==> src/rtl/des_pkg.sv <==
// Shared widths, rotation schedule and FSM encoding for the DES key scheduler.
// Used by the scheduler top, its rotate helper and permutation_choice_two.
package des_pkg;

  localparam int KEY_CD_W = 56;
  localparam int HALF_W   = 28;
  localparam int SUBKEY_W = 48;

  // Per-round left-rotation amount of DES encryption, indexed by round-1.
  localparam logic [1:0] SHIFT [16] = '{
    2'd1, 2'd1, 2'd2, 2'd2, 2'd2, 2'd2, 2'd2, 2'd2,
    2'd1, 2'd2, 2'd2, 2'd2, 2'd2, 2'd2, 2'd2, 2'd1
  };

  typedef enum logic {
    IDLE,
    RUN
  } state_t;

  function automatic logic [KEY_CD_W-1:0] rotl_cd(
    input logic [KEY_CD_W-1:0] cd,
    input logic                two
  );
    logic [HALF_W-1:0] c;
    logic [HALF_W-1:0] d;
    c = cd[KEY_CD_W-1:HALF_W];
    d = cd[HALF_W-1:0];
    if (two) begin
      c = {c[HALF_W-3:0], c[HALF_W-1:HALF_W-2]};
      d = {d[HALF_W-3:0], d[HALF_W-1:HALF_W-2]};
    end else begin
      c = {c[HALF_W-2:0], c[HALF_W-1]};
      d = {d[HALF_W-2:0], d[HALF_W-1]};
    end
    return {c, d};
  endfunction

endpackage

==> src/rtl/des_cd_rotate_right.sv <==
// Right-rotates the C and D halves of a DES key state by 1 or 2.
// amt = 0 rotates by one position, amt = 1 by two.
module des_cd_rotate_right
  import des_pkg::*;
(
  input  logic [KEY_CD_W-1:0] cd,
  input  logic                amt,
  output logic [KEY_CD_W-1:0] cd_rot
);

  logic [HALF_W-1:0] c;
  logic [HALF_W-1:0] d;
  logic [HALF_W-1:0] c1;
  logic [HALF_W-1:0] d1;
  logic [HALF_W-1:0] c2;
  logic [HALF_W-1:0] d2;

  assign c  = cd[KEY_CD_W-1:HALF_W];
  assign d  = cd[HALF_W-1:0];
  assign c1 = {c[0], c[HALF_W-1:1]};
  assign d1 = {d[0], d[HALF_W-1:1]};
  assign c2 = {c[1:0], c[HALF_W-1:2]};
  assign d2 = {d[1:0], d[HALF_W-1:2]};

  assign cd_rot = amt ? {c2, d2} : {c1, d1};

endmodule

==> src/rtl/permutation_choice_two.sv <==
// DES PC2: selects and reorders 48 of the 56 C/D bits into a round subkey.
// Table entries are 1-based positions with bit 1 as the MSB of cd.
module permutation_choice_two
  import des_pkg::*;
(
  input  logic [KEY_CD_W-1:0] cd,
  output logic [SUBKEY_W-1:0] subkey
);

  localparam int unsigned PC2_TAB [48] = '{
    14, 17, 11, 24,  1,  5,
     3, 28, 15,  6, 21, 10,
    23, 19, 12,  4, 26,  8,
    16,  7, 27, 20, 13,  2,
    41, 52, 31, 37, 47, 55,
    30, 40, 51, 45, 33, 48,
    44, 49, 39, 56, 34, 53,
    46, 42, 50, 36, 29, 32
  };

  // PC2 discards positions 9,18,22,25,35,38,43,54.
  logic unused_pc2_bits;
  assign unused_pc2_bits = ^{cd[47], cd[38], cd[34], cd[31],
                             cd[21], cd[18], cd[13], cd[2]};

  always_comb begin
    subkey = '0;
    for (int i = 0; i < SUBKEY_W; i++) begin
      subkey[6'(SUBKEY_W - 1 - i)] =
        cd[6'(KEY_CD_W - int'(PC2_TAB[i]))];
    end
  end

endmodule

==> src/rtl/des_decrypt_key_scheduler.sv <==
// Streams DES subkeys K16..K1 from a post-PC1 key over valid/ready.
// Define DES_KEY_SCHED_ENC_MODE_EN to add enc_mode (K1..K16 order).
module des_decrypt_key_scheduler
  import des_pkg::*;
#(
  parameter int NUM_ROUNDS = 16
) (
  input  logic                clk,
  input  logic                rst_n,
  input  logic                key_valid,
  output logic                key_ready,
  input  logic [KEY_CD_W-1:0] cd_in,
  input  logic                flush,
  output logic [SUBKEY_W-1:0] subkey,
  output logic                subkey_valid,
  input  logic                subkey_ready,
  output logic [3:0]          round_idx,
  output logic                subkey_last
`ifdef DES_KEY_SCHED_ENC_MODE_EN
  ,
  input  logic                enc_mode
`endif
);

  localparam logic [3:0] LAST_IDX = 4'(NUM_ROUNDS - 1);

  state_t              state_q;
  state_t              state_d;
  logic [KEY_CD_W-1:0] cd_q;
  logic [KEY_CD_W-1:0] cd_d;
  logic [KEY_CD_W-1:0] cd_rot;
  logic [3:0]          idx_q;
  logic [3:0]          idx_d;
  logic                rot_two;
  logic                is_last;

`ifdef DES_KEY_SCHED_ENC_MODE_EN
  logic       enc_q;
  logic       enc_d;
  logic [3:0] idx_inc;
  assign idx_inc = idx_q + 4'd1;
`else
  localparam logic enc_q = 1'b0;
`endif

  // Undo the rotation that produced the current subkey's C/D.
  assign rot_two = (SHIFT[idx_q] == 2'd2);

  des_cd_rotate_right u_rot (
    .cd     (cd_q),
    .amt    (rot_two),
    .cd_rot (cd_rot)
  );

  permutation_choice_two u_pc2 (
    .cd     (cd_q),
    .subkey (subkey)
  );

  assign is_last      = enc_q ? (idx_q == LAST_IDX)
                              : (idx_q == 4'd0);
  assign key_ready    = (state_q == IDLE);
  assign subkey_valid = (state_q == RUN);
  assign subkey_last  = (state_q == RUN) && is_last;
  assign round_idx    = idx_q;

  always_comb begin
    state_d = state_q;
    cd_d    = cd_q;
    idx_d   = idx_q;
`ifdef DES_KEY_SCHED_ENC_MODE_EN
    enc_d   = enc_q;
`endif
    case (state_q)
      IDLE: begin
        if (!flush && key_valid) begin
          state_d = RUN;
          cd_d    = cd_in;
          idx_d   = LAST_IDX;
`ifdef DES_KEY_SCHED_ENC_MODE_EN
          enc_d   = enc_mode;
          if (enc_mode) begin
            cd_d  = rotl_cd(cd_in, SHIFT[0] == 2'd2);
            idx_d = 4'd0;
          end
`endif
        end
      end
      RUN: begin
        if (flush) begin
          state_d = IDLE;
        end else if (subkey_ready) begin
          if (is_last) begin
            state_d = IDLE;
          end else begin
            idx_d = idx_q - 4'd1;
            cd_d  = cd_rot;
`ifdef DES_KEY_SCHED_ENC_MODE_EN
            if (enc_q) begin
              idx_d = idx_inc;
              cd_d  = rotl_cd(cd_q, SHIFT[idx_inc] == 2'd2);
            end
`endif
          end
        end
      end
      default: state_d = IDLE;
    endcase
  end

  always_ff @(posedge clk or negedge rst_n) begin
    if (!rst_n) begin
      state_q <= IDLE;
      cd_q    <= '0;
      idx_q   <= '0;
`ifdef DES_KEY_SCHED_ENC_MODE_EN
      enc_q   <= 1'b0;
`endif
    end else begin
      state_q <= state_d;
      cd_q    <= cd_d;
      idx_q   <= idx_d;
`ifdef DES_KEY_SCHED_ENC_MODE_EN
      enc_q   <= enc_d;
`endif
    end
  end

endmodule
==> config.mk <==
export PLATFORM = ihp-sg13g2
export DESIGN_NAME = des_decrypt_key_scheduler
export DESIGN_NICKNAME = d
export VERILOG_FILES = /design/src/rtl/des_pkg.sv /design/src/rtl/des_cd_rotate_right.sv /design/src/rtl/permutation_choice_two.sv /design/src/rtl/des_decrypt_key_scheduler.sv
export SDC_FILE = /design/constraint.sdc
export NUM_CORES = 1
export LEC_CHECK = 0
export ABC_CLOCK_PERIOD_IN_PS = 1970
export BUFFER_PORTS_ARGS = -buffer_cell sg13g2_buf_4
export CAP_MARGIN = 20
export CORE_ASPECT_RATIO = 1.75
export CORE_MARGIN = 22
export CORE_UTILIZATION = 55
export CTS_BUF_LIST = sg13g2_buf_8
export CTS_CLUSTER_DIAMETER = 120
export DETAILED_ROUTE_END_ITERATION = 16
export PLACE_DENSITY = 0.81
export SETUP_SLACK_MARGIN = 0.5
export SYNTH_ARGS = -nofsm -noshare
export SYNTH_HDL_FRONTEND = slang
export SYNTH_SLANG_ARGS = --single-unit
==> constraint.sdc <==
create_clock -name clk -period 1.97 [get_ports clk]
set_input_delay 0.2955 -clock clk [delete_from_list [all_inputs] [get_ports clk]]
set_output_delay 0.2955 -clock clk [all_outputs]
set_load 0.05 [all_outputs]
==> reports/qor.csv, run 1 <==
metric,value,unit
finalCritPeriodShare,71.8,%
grt_pass1_wl,35100,um
synthCells,674,
cp_data_required_time,2.08,ns
grt_max_degree,17,
drive_above_1_share,20.0,%
area_growth,19.9,%
final-hold-violation-count,0,
yosys_most_used_dff,dfrbpq_1,
clock_latency,0.23,ns
synth_comb_area_leader,compound AO/OA/AOI/OAI gates,
die-height,215,um
final.fill_count,850,
period_needed,1.41,ns
core-area,0.0166,mm2
synth_xor_xnor_area_share,0.158,%
vdd_ir_drop_max,4750,uV
dieArea,0.0305,mm2
grtUsageTotal,10.3,%
num-nets-final,875,
critPathMaxFanout,8,
yosysSeqAreaShare,32.5,%
syn_avg_cell_area,13.6,um2
via_per_inst,7.04,
antenna_left,0,
dp_hpwl,18100,um
finalSetupViolCount,0,
row_count,45,
timing.fmax,0.707,GHz
violations,max-fanout violations,
endpoint_kind,register,
totalNegativeSetupSlack,0,ns
die_w,142,um
cts_tree,done,
grt_pass1_vias,5211,
max-cap-violations,0,
drv_slew,0,
cts_max_path_buffers,2,
synth_seq_cells,61,
power.total,5850,uW
clock-root-buffer,buf_8,
taps,0,
synthDistinctLibCells,28,
hp-class,in -> reg,
status,"finished, violations left",
drc,0,
yosys.area_share.simple,22.2,%
numCtsBuffers,17,
worstSetupPathType,reg -> reg,
clkSinkCount,61,
grt-ovfl-total,0,
finClkSkew,0.00503,ns
drv_fanout,1,
synth-compound-area-share,28.6,%
start_util,55.5,%
ys_warn_count,1,
rsz0062_at_grt,no,
layout_common_cells,"116 x o21ai_1, 93 x buf_4, 91 x buf_1",
wl_per_cell,28.0,um
netlist_area,0.00919,mm2
port_buffers,93,
htreeDepth,4,
antennaDiodeCount,0,
power_density,531,mW/mm2
worstSetupStartpointType,register,
final-seq-area,0.00299,mm2
arrival,1.53,ns
worstMarginPinSlew,0.249,ns
wirelength,22800,um
io_pins,116,
hold_buffers,0,
multi_input_area,0.00471,mm2
slew_headroom,90.1,%
dr.pass1.iters,5,
grt_antenna_before_repair,0,
via_count,5735,
muxShareOfSynthArea,0.197,%
cts.clk_slew.worst_paths,0.03,ns
first_iter_violations,443,
routabilityCongestion,0.540,
final_common_cell,o21ai_1,
leakagePower,0.419,uW
logic make-up (layout without fill, tap and decap cells):
group,after synthesis,count (layout)
AOI/OAI and AO/OA,233,233
and+or+nand+nor,190,190
buffers and inverters,187,307
DFF,61,61
other,1,22
xor gates and xnor gates,1,1
muxes,1,1
path summary, 6_finish.rpt:
check,depth (start not counted),slack [ns],to,from
max reg2reg,7,0.56,cd_q[34],round_idx[1]
max in group asynchronous,3,1.13,cd_q[39],rst_n
min,2,0.23,subkey_valid,subkey_ready
max,7,0.56,cd_q[34],round_idx[1]
min reg2reg,1,0.36,round_idx[1],subkey_valid
min in group asynchronous,1,0.28,round_idx[2],rst_n
through the flow:
| stage | hold slack (ns) | setup slack, ns | instances | util, % | area (um2) |
|---|---|---|---|---|---|
| final | 0.232 | 0.556 | 815 | 66.5 | 11000 |
| after global routing | 0.215 | 0.500 | 815 | 66.5 | 11000 |
| after CTS | 0.215 | 0.484 | 808 | 65.8 | 10900 |
| after detailed placement | 0.350 | 0.352 | 786 | 63.0 | 10400 |
| after global placement | 0.344 | 0.418 | 786 | 63.0 | 10400 |
| after floorplan | 0.368 | 0.694 | 695 | - | 9340 |
synth_stat cells (2+ instances only):
cell | number | area (um2)
o21ai_1 | 116 | 1050
buf_1 | 90 | 653
dfrbpq_1 | 61 | 2990
inv_1 | 59 | 321
a21o_1 | 57 | 724
a221oi_1 | 57 | 827
nand3b_1 | 56 | 711
nand4_1 | 56 | 610
nor3_1 | 56 | 508
buf_2 | 23 | 209
buf_8 | 10 | 236
buf_4 | 5 | 72.6
nand2_1 | 5 | 36.3
nor2b_1 | 4 | 36.3
a21oi_1 | 3 | 27.2
and2_1 | 2 | 18.1
nand3_1 | 2 | 18.1
nor2_1 | 2 | 14.5
repair_timing:
action                                  4_1_cts  5_1_grt
gates resized for setup                      18       27
endpoints found under the setup margin       50       53
pin swaps                                     0        1
setup buffers                                 2        7
power breakdown:
part	switching (uW)	total (uW)	internal (uW)
clock	351	981	630
combinational	1420	2480	1050
sequential	276	2400	2120
total	2050	5850	3800
worst max-delay path, stage by stage, from the launching register on:
cell	delay (ns)
dfrbpq_2	0.24
buf_1	0.20
buf_1	0.22
buf_1	0.22
nand3b_1	0.12
o21ai_1	0.07
a221oi_1	0.10
a21o_1	0.14
cell type report:
class                      instances  area share [%]
timing repair buffer             228            22.0
clock buffer                      17            3.64
inverter                          59            2.91
clock inverter                     3           0.148
multi-input combinational        425            42.7
sequential                        61            27.1
tie                               22            1.45
registers in the layout, indices dropped and copies added, names as in the netlist:
name          flops
cd_q             56
round_idx         4
subkey_valid      1
per-layer routing:
| metal | wire [um] | global-route usage, % | up-vias |
|---|---|---|---|
| Metal2 | 11900 | 28.9 | 2597 |
| Metal4 | 1950 | 0.465 | 0 |
| Metal5 | 0 | 0 | - |
| Metal3 | 9040 | 13.7 | 375 |
| Metal1 | - | - | 2763 |
(Power assumes the default switching activity.)
==> run 2, diff against run 1 <==
--- a/config.mk
+++ b/config.mk
@@ -5,12 +5,12 @@
 export SDC_FILE = /design/constraint.sdc
 export NUM_CORES = 1
 export LEC_CHECK = 0
-export ABC_CLOCK_PERIOD_IN_PS = 1970
+export ABC_CLOCK_PERIOD_IN_PS = 1200
 export BUFFER_PORTS_ARGS = -buffer_cell sg13g2_buf_4
 export CAP_MARGIN = 20
 export CORE_ASPECT_RATIO = 1.75
 export CORE_MARGIN = 22
-export CORE_UTILIZATION = 55
+export CORE_UTILIZATION = 53
 export CTS_BUF_LIST = sg13g2_buf_8
 export CTS_CLUSTER_DIAMETER = 120
 export DETAILED_ROUTE_END_ITERATION = 16
==> constraint.sdc (replaced) <==
create_clock -name clk -period 1.2 [get_ports clk]
set_input_delay 0.18 -clock clk [delete_from_list [all_inputs] [get_ports clk]]
set_output_delay 0.18 -clock clk [all_outputs]
set_load 0.05 [all_outputs]
==> run 2 against run 1 <==
  * The flow finishes with violations (max-fanout violations, negative setup slack)
  * Sequential power grew 68%
  * Sequential cell count unchanged
  * Via count grew 18%
  * Wire length increased by 34%
  * Worst hold slack worse by 0.036 ns
  * Die area increased by 2.8%
  * Cell area is 24% higher
  * Maximum frequency rose by 13%
==> reports/qor.csv, run 2 (same netlist as run 1, synthesis figures left out) <==
metric,value,unit,change
status,"finished, violations left",,
violations,"max-fanout violations, negative setup slack",,
area_growth,48.3,%,
largest_register_ffs,56,,unchanged
r2r_slack,-0.05,ns,-0.61 ns
timing.final.ws_setup,-0.0526,ns,-0.609 ns
numCtsBuffers,17,,unchanged
final-hold-violation-count,0,,unchanged
cts.clk_slew.worst_paths,0.03,ns,about the same
slew_headroom,90.1,%,about the same
drive_above_1_share,30.9,%,+11 points
regMostFlops,cd_q,,
core-area,0.0169,mm2,+2.0%
wirelength,30700,um,+34%
vdd_ir_drop_max,14000,uV,+190%
grt_pass1_vias,5903,,+13%
endpoint_kind,register,,
cts_max_path_buffers,2,,unchanged
routabilityCongestion,0.539,,-0.22%
period_needed,1.25,ns,-0.161 ns
grt_max_degree,17,,unchanged
via_per_inst,7.36,,+4.5%
hp-class,in -> reg,,
grt_busiest_layer,Metal2,,
grtUsagemetal4,1.59,%,+1.1 points
dieArea,0.0313,mm2,+2.8%
taps,0,,unchanged
rsz0062_at_grt,yes,,
final.fill_count,565,,-34%
dp_hpwl,19700,um,+8.9%
first_iter_violations,708,,+60%
grt_antenna_before_repair,0,,unchanged
antennaDiodeCount,0,,unchanged
clock-root-buffer,buf_8,,
layout_common_cells,"116 x o21ai_1, 113 x buf_8, 95 x buf_1",,
dr.pass1.iters,5,,unchanged
clkSinkCount,61,,unchanged
worstSetupStartpointType,register,,
fin_cells,917,,+13%
max-cap-violations,0,,unchanged
drv_fanout,1,,unchanged
cts_tree,done,,
htreeDepth,4,,unchanged
die-height,218,um,+1.5%
finalCritPeriodShare,104,%,+33 points
wl_per_cell,33.5,um,+19%
power.total,11300,uW,+93%
start_util,54.4,%,-1.1 points
totalNegativeSetupSlack,-0.0824,ns,-0.0824 ns
drc,0,,unchanged
antenna_left,0,,unchanged
grt_pass1_wl,42100,um,+20%
place_area,0.0113,mm2,+8.0%
finClkSkew,0.00783,ns,+0.00280 ns
final_common_cell,o21ai_1,,
postLayoutCellArea,0.0136,mm2,+24%
final-seq-area,0.00304,mm2,+1.8%
worstMarginPinSlew,0.248,ns,-0.000517 ns
use_metal2,33.0,%,+4.1 points
fin_util,80.6,%,+14 points
finalSetupViolCount,4,,+4
arrival,1.37,ns,-0.16 ns
leakagePower,0.378,uW,-9.8%
grtUsageTotal,12.1,%,+1.8 points
power_density,828,mW/mm2,+56%
critPathMaxFanout,8,,unchanged
multi_input_area,0.00472,mm2,+0.31%
io_pins,116,,unchanged
num-nets-final,965,,+10%
timing.fmax,0.798,GHz,+13%
grt-ovfl-total,0,,unchanged
clock_latency,0.24,ns,about the same
via_count,6746,,+18%
row_count,45,,unchanged
grt_use_metal3,15.8,%,+2.0 points
placed_cells,817,,+3.9%
port_buffers,93,,unchanged
cp_data_required_time,1.31,ns,-0.77 ns
worstSetupPathType,reg -> reg,,
die_w,144,um,+1.3%
drv_slew,0,,unchanged
[run 2: routing by layer]
layer	vias up	share of wire, %	wire length, um
Metal3	670	37	11500
Metal2	3104	48	14800
Metal1	2959	-	-
Metal4	13	14	4340
Metal5	-	0.12	36
[run 2: per-stage QoR]
step           setup slack [ns]  hold WS [ns]
6_report                -0.0526         0.196
2_1_floorplan            0.0453         0.252
3_5_place_dp            -0.0323         0.301
5_1_grt                 -0.0526         0.173
4_1_cts                  0.0759         0.184
3_3_place_gp            -0.0265         0.286
[run 2: what timing repair did]
| action | CTS | global route |
|---|---|---|
| hold buffers | 0 | 0 |
| endpoints found under the setup margin | 94 | 94 |
| setup buffers | 36 | 32 |
| gates resized for setup | 174 | 32 |
| pin swaps | 67 | 13 |
[run 2: power by group]
group	switching, uW	internal (uW)	total, uW
sequential	492	3530	4020
combinational	2840	2660	5500
clock	693	1070	1760
[run 2: final cells by class]
cell class,instances,share of cell area (%)
repair buffers,318,35.9
inverters,59,2.41
clock buffers,17,2.94
tie cells,22,1.17
multi-input cells,425,34.7
clock inverters,15,0.599
flip-flops and latches,61,22.3
[run 2: path summary, 6_finish.rpt]
kind	startpoint	to	cells after the start
min	cd_in[43]	cd_q[43]	4
max in group asynchronous	rst_n	cd_q[38]	3
min reg2reg	subkey_valid	round_idx[1]	1
max reg2reg	round_idx[2]	cd_q[6]	7
min in group asynchronous	rst_n	cd_q[1]	2
max	round_idx[2]	cd_q[6]	7
[run 2: worst max-delay path, stage by stage (launching register included)]
cell and delay (ns):
dfrbpq_2 0.22, buf_8 0.09, buf_16 0.08, buf_4 0.11, buf_1 0.11, o21ai_1 0.11
a221oi_1 0.24, a21o_1 0.17
==> run 3, diff against run 2 <==
--- a/config.mk
+++ b/config.mk
@@ -8,13 +8,13 @@
 export ABC_CLOCK_PERIOD_IN_PS = 1200
 export BUFFER_PORTS_ARGS = -buffer_cell sg13g2_buf_4
 export CAP_MARGIN = 20
-export CORE_ASPECT_RATIO = 1.75
+export CORE_ASPECT_RATIO = 1.1
 export CORE_MARGIN = 22
 export CORE_UTILIZATION = 53
 export CTS_BUF_LIST = sg13g2_buf_8
 export CTS_CLUSTER_DIAMETER = 120
 export DETAILED_ROUTE_END_ITERATION = 16
-export PLACE_DENSITY = 0.81
+export PLACE_DENSITY = 0.8
 export SETUP_SLACK_MARGIN = 0.5
 export SYNTH_ARGS = -nofsm -noshare
 export SYNTH_HDL_FRONTEND = slang
==> run 3 against run 2 <==
  * The run still ends with max-fanout violations, negative setup slack unresolved
  * Combinational power shrank 6.0%
  * Clock power about the same
  * Clock skew rose by 0.0035 ns
  * Die area is 1.4% lower
  * Worst setup slack worse by 0.023 ns
  * Cell area decreased by 4.7%
  * Total power decreased by 2.9%
  * Via count fell by 3.7%
  * First-iteration DRC count decreased by 0.28%
  * Global-route usage is 1.2 points lower
  * Sequential share of layout area rose by 1.1 points
  * Largest power group unchanged
  * Highest routed layer unchanged
==> reports/qor.csv, run 3 (same netlist as run 1, synthesis figures left out) <==
metric,value,unit,change
cts.clk_slew.worst_paths,0.03,ns,about the same
wirelength,28600,um,-6.7%
num-nets-final,936,,-3.0%
leakagePower,0.402,uW,+6.3%
antenna_left,0,,unchanged
timing.final.ws_setup,-0.0755,ns,-0.0230 ns
power.total,11000,uW,-2.9%
final.fill_count,666,,+18%
layout_common_cells,"116 x o21ai_1, 93 x buf_1, 79 x buf_8",,
io_pins,116,,unchanged
hold_buffers,0,,unchanged
dr_wl_metal4,4190,um,-3.5%
die-height,182,um,-17%
finClkSkew,0.0113,ns,+0.00351 ns
grt_pass1_wl,39400,um,-6.4%
drive_above_1_share,28.7,%,-2.1 points
power_density,844,mW/mm2,+1.8%
min_from,subkey_ready,,
row_count,36,,-20%
max-cap-violations,0,,unchanged
rr_startpoint,round_idx[2],,
status,"finished, violations left",,
r2r_slack,-0.08,ns,-0.02 ns
clock_latency,0.23,ns,about the same
final-hold-violation-count,0,,unchanged
numCtsBuffers,17,,unchanged
violations,"max-fanout violations, negative setup slack",,
worstSetupPathType,reg -> reg,,
endpoint_kind,register,,
area_growth,41.3,%,
place_area,0.0109,mm2,-3.2%
drv_fanout,1,,unchanged
final_common_cell,o21ai_1,,
via_per_inst,7.31,,-0.58%
clkSinkCount,61,,unchanged
regMostFlops,cd_q,,
postLayoutCellArea,0.0130,mm2,-4.7%
cts_tree,done,,
fin_cells,888,,-3.2%
hp-class,in -> reg,,
htreeDepth,4,,unchanged
port_buffers,93,,unchanged
dp_hpwl,18200,um,-7.9%
critPathMaxFanout,8,,unchanged
wl_per_cell,32.2,um,-3.6%
cp_data_required_time,1.31,ns,about the same
slew_headroom,90.2,%,+0.099 points
die_w,170,um,+18%
rsz0062_at_grt,yes,,
arrival,1.38,ns,about the same
via_count,6495,,-3.7%
grt_max_degree,17,,unchanged
finalSetupViolCount,47,,+43
dieArea,0.0309,mm2,-1.4%
worstMarginPinSlew,0.246,ns,-0.00248 ns
whs_path_depth,2,,-2
r2r_cells,8,,+1
grtUsageTotal,10.9,%,-1.2 points
drv_slew,0,,unchanged
first_iter_violations,706,,-0.28%
placed_cells,797,,-2.4%
finalCritPeriodShare,106,%,+1.9 points
timing.fmax,0.784,GHz,-1.8%
routabilityCongestion,0.539,,about the same
clock-root-buffer,buf_8,,
grt_pass1_vias,5737,,-2.8%
start_util,53.9,%,-0.47 points
vdd_ir_drop_max,27700,uV,+98%
wl_metal2,13600,um,-8.3%
worstSetupStartpointType,register,,
hold_end,subkey_valid,,
preCtsSetupSlack,-0.130,ns,-0.0975 ns
taps,0,,unchanged
grt_antenna_before_repair,0,,unchanged
r2r-end,cd_q[21],,
core-area,0.0170,mm2,+0.87%
worst_hold_slack,0.122,ns,-0.0739 ns
dr.pass1.iters,5,,unchanged
drc,0,,unchanged
largest_register_ffs,56,,unchanged
dr_wl_metal3,10800,um,-6.1%
cts_max_path_buffers,2,,unchanged
grt-ovfl-total,0,,unchanged
period_needed,1.28,ns,+0.0230 ns
antennaDiodeCount,0,,unchanged
## run 3: cell types whose count changed in the layout (fill, tap and decap cells not counted), moves of 2 or more
cell    before  now
buf_8      113   79
buf_2       40   48
buf_4       77   72
buf_16      10   14
buf_1       95   93
## run 3: power by group
part           switching [uW]  total (uW)  internal, uW
logic                    2710        5170          2460
clock network             708        1780          1070
registers                 483        4010          3530
## run 3: worst max-delay path by stage
| stage | start | end | slack [ns] |
|---|---|---|---|
| floorplan | subkey_valid | cd_q[23] | 0.05 |
| global placement | key_valid | cd_q[43] | -0.04 |
| detailed placement | key_valid | cd_q[39] | -0.13 |
| CTS | subkey_valid | cd_q[39] | 0.03 |
| global route | round_idx[1] | cd_q[21] | -0.14 |
| finish | round_idx[2] | cd_q[21] | -0.08 |
## run 3: layout make-up
| class | count | area (um2) | area share (%) |
|---|---|---|---|
| flip-flops and latches | 61 | 3040 | 23.4 |
| clock buffers | 17 | 401 | 3.09 |
| multi-input cells | 425 | 4720 | 36.4 |
| inverters | 59 | 328 | 2.53 |
| repair buffers | 289 | 4250 | 32.7 |
| clock inverters | 15 | 81.6 | 0.628 |
| tie cells | 22 | 160 | 1.23 |
## run 3: stage by stage
| stage | setup TNS, ns | util [%] |
|---|---|---|
| floorplan | 0 | - |
| global placement | -0.656 | 64.0 |
| detailed placement | -1.97 | 64.0 |
| CTS | 0 | 73.0 |
| global route | -3.99 | 76.2 |
| finish | -0.950 | 76.2 |
## run 3: timing repair
item | in CTS | in global routing
gates resized for setup | 125 | 52
setup buffers | 42 | 17
pin swaps | 10 | 10
setup endpoints to repair | 94 | 94
## run 3: per-layer routing
metal | part of all wire [%] | global-route usage (%) | up-vias
Metal5 | 0.22 | 0 | -
Metal4 | 15 | 0.667 | 13
Metal3 | 38 | 15.0 | 602
Metal2 | 48 | 29.8 | 2983
Metal1 | - | - | 2897
## run 3: critical path, cell delays in order, from the launching register on
cell,delay (ns)
dfrbpq_2,0.24
nor3_2,0.07
a221oi_1,0.20
buf_2,0.15
buf_2,0.10
buf_8,0.08
buf_8,0.08
o21ai_1,0.09
a21o_1,0.14
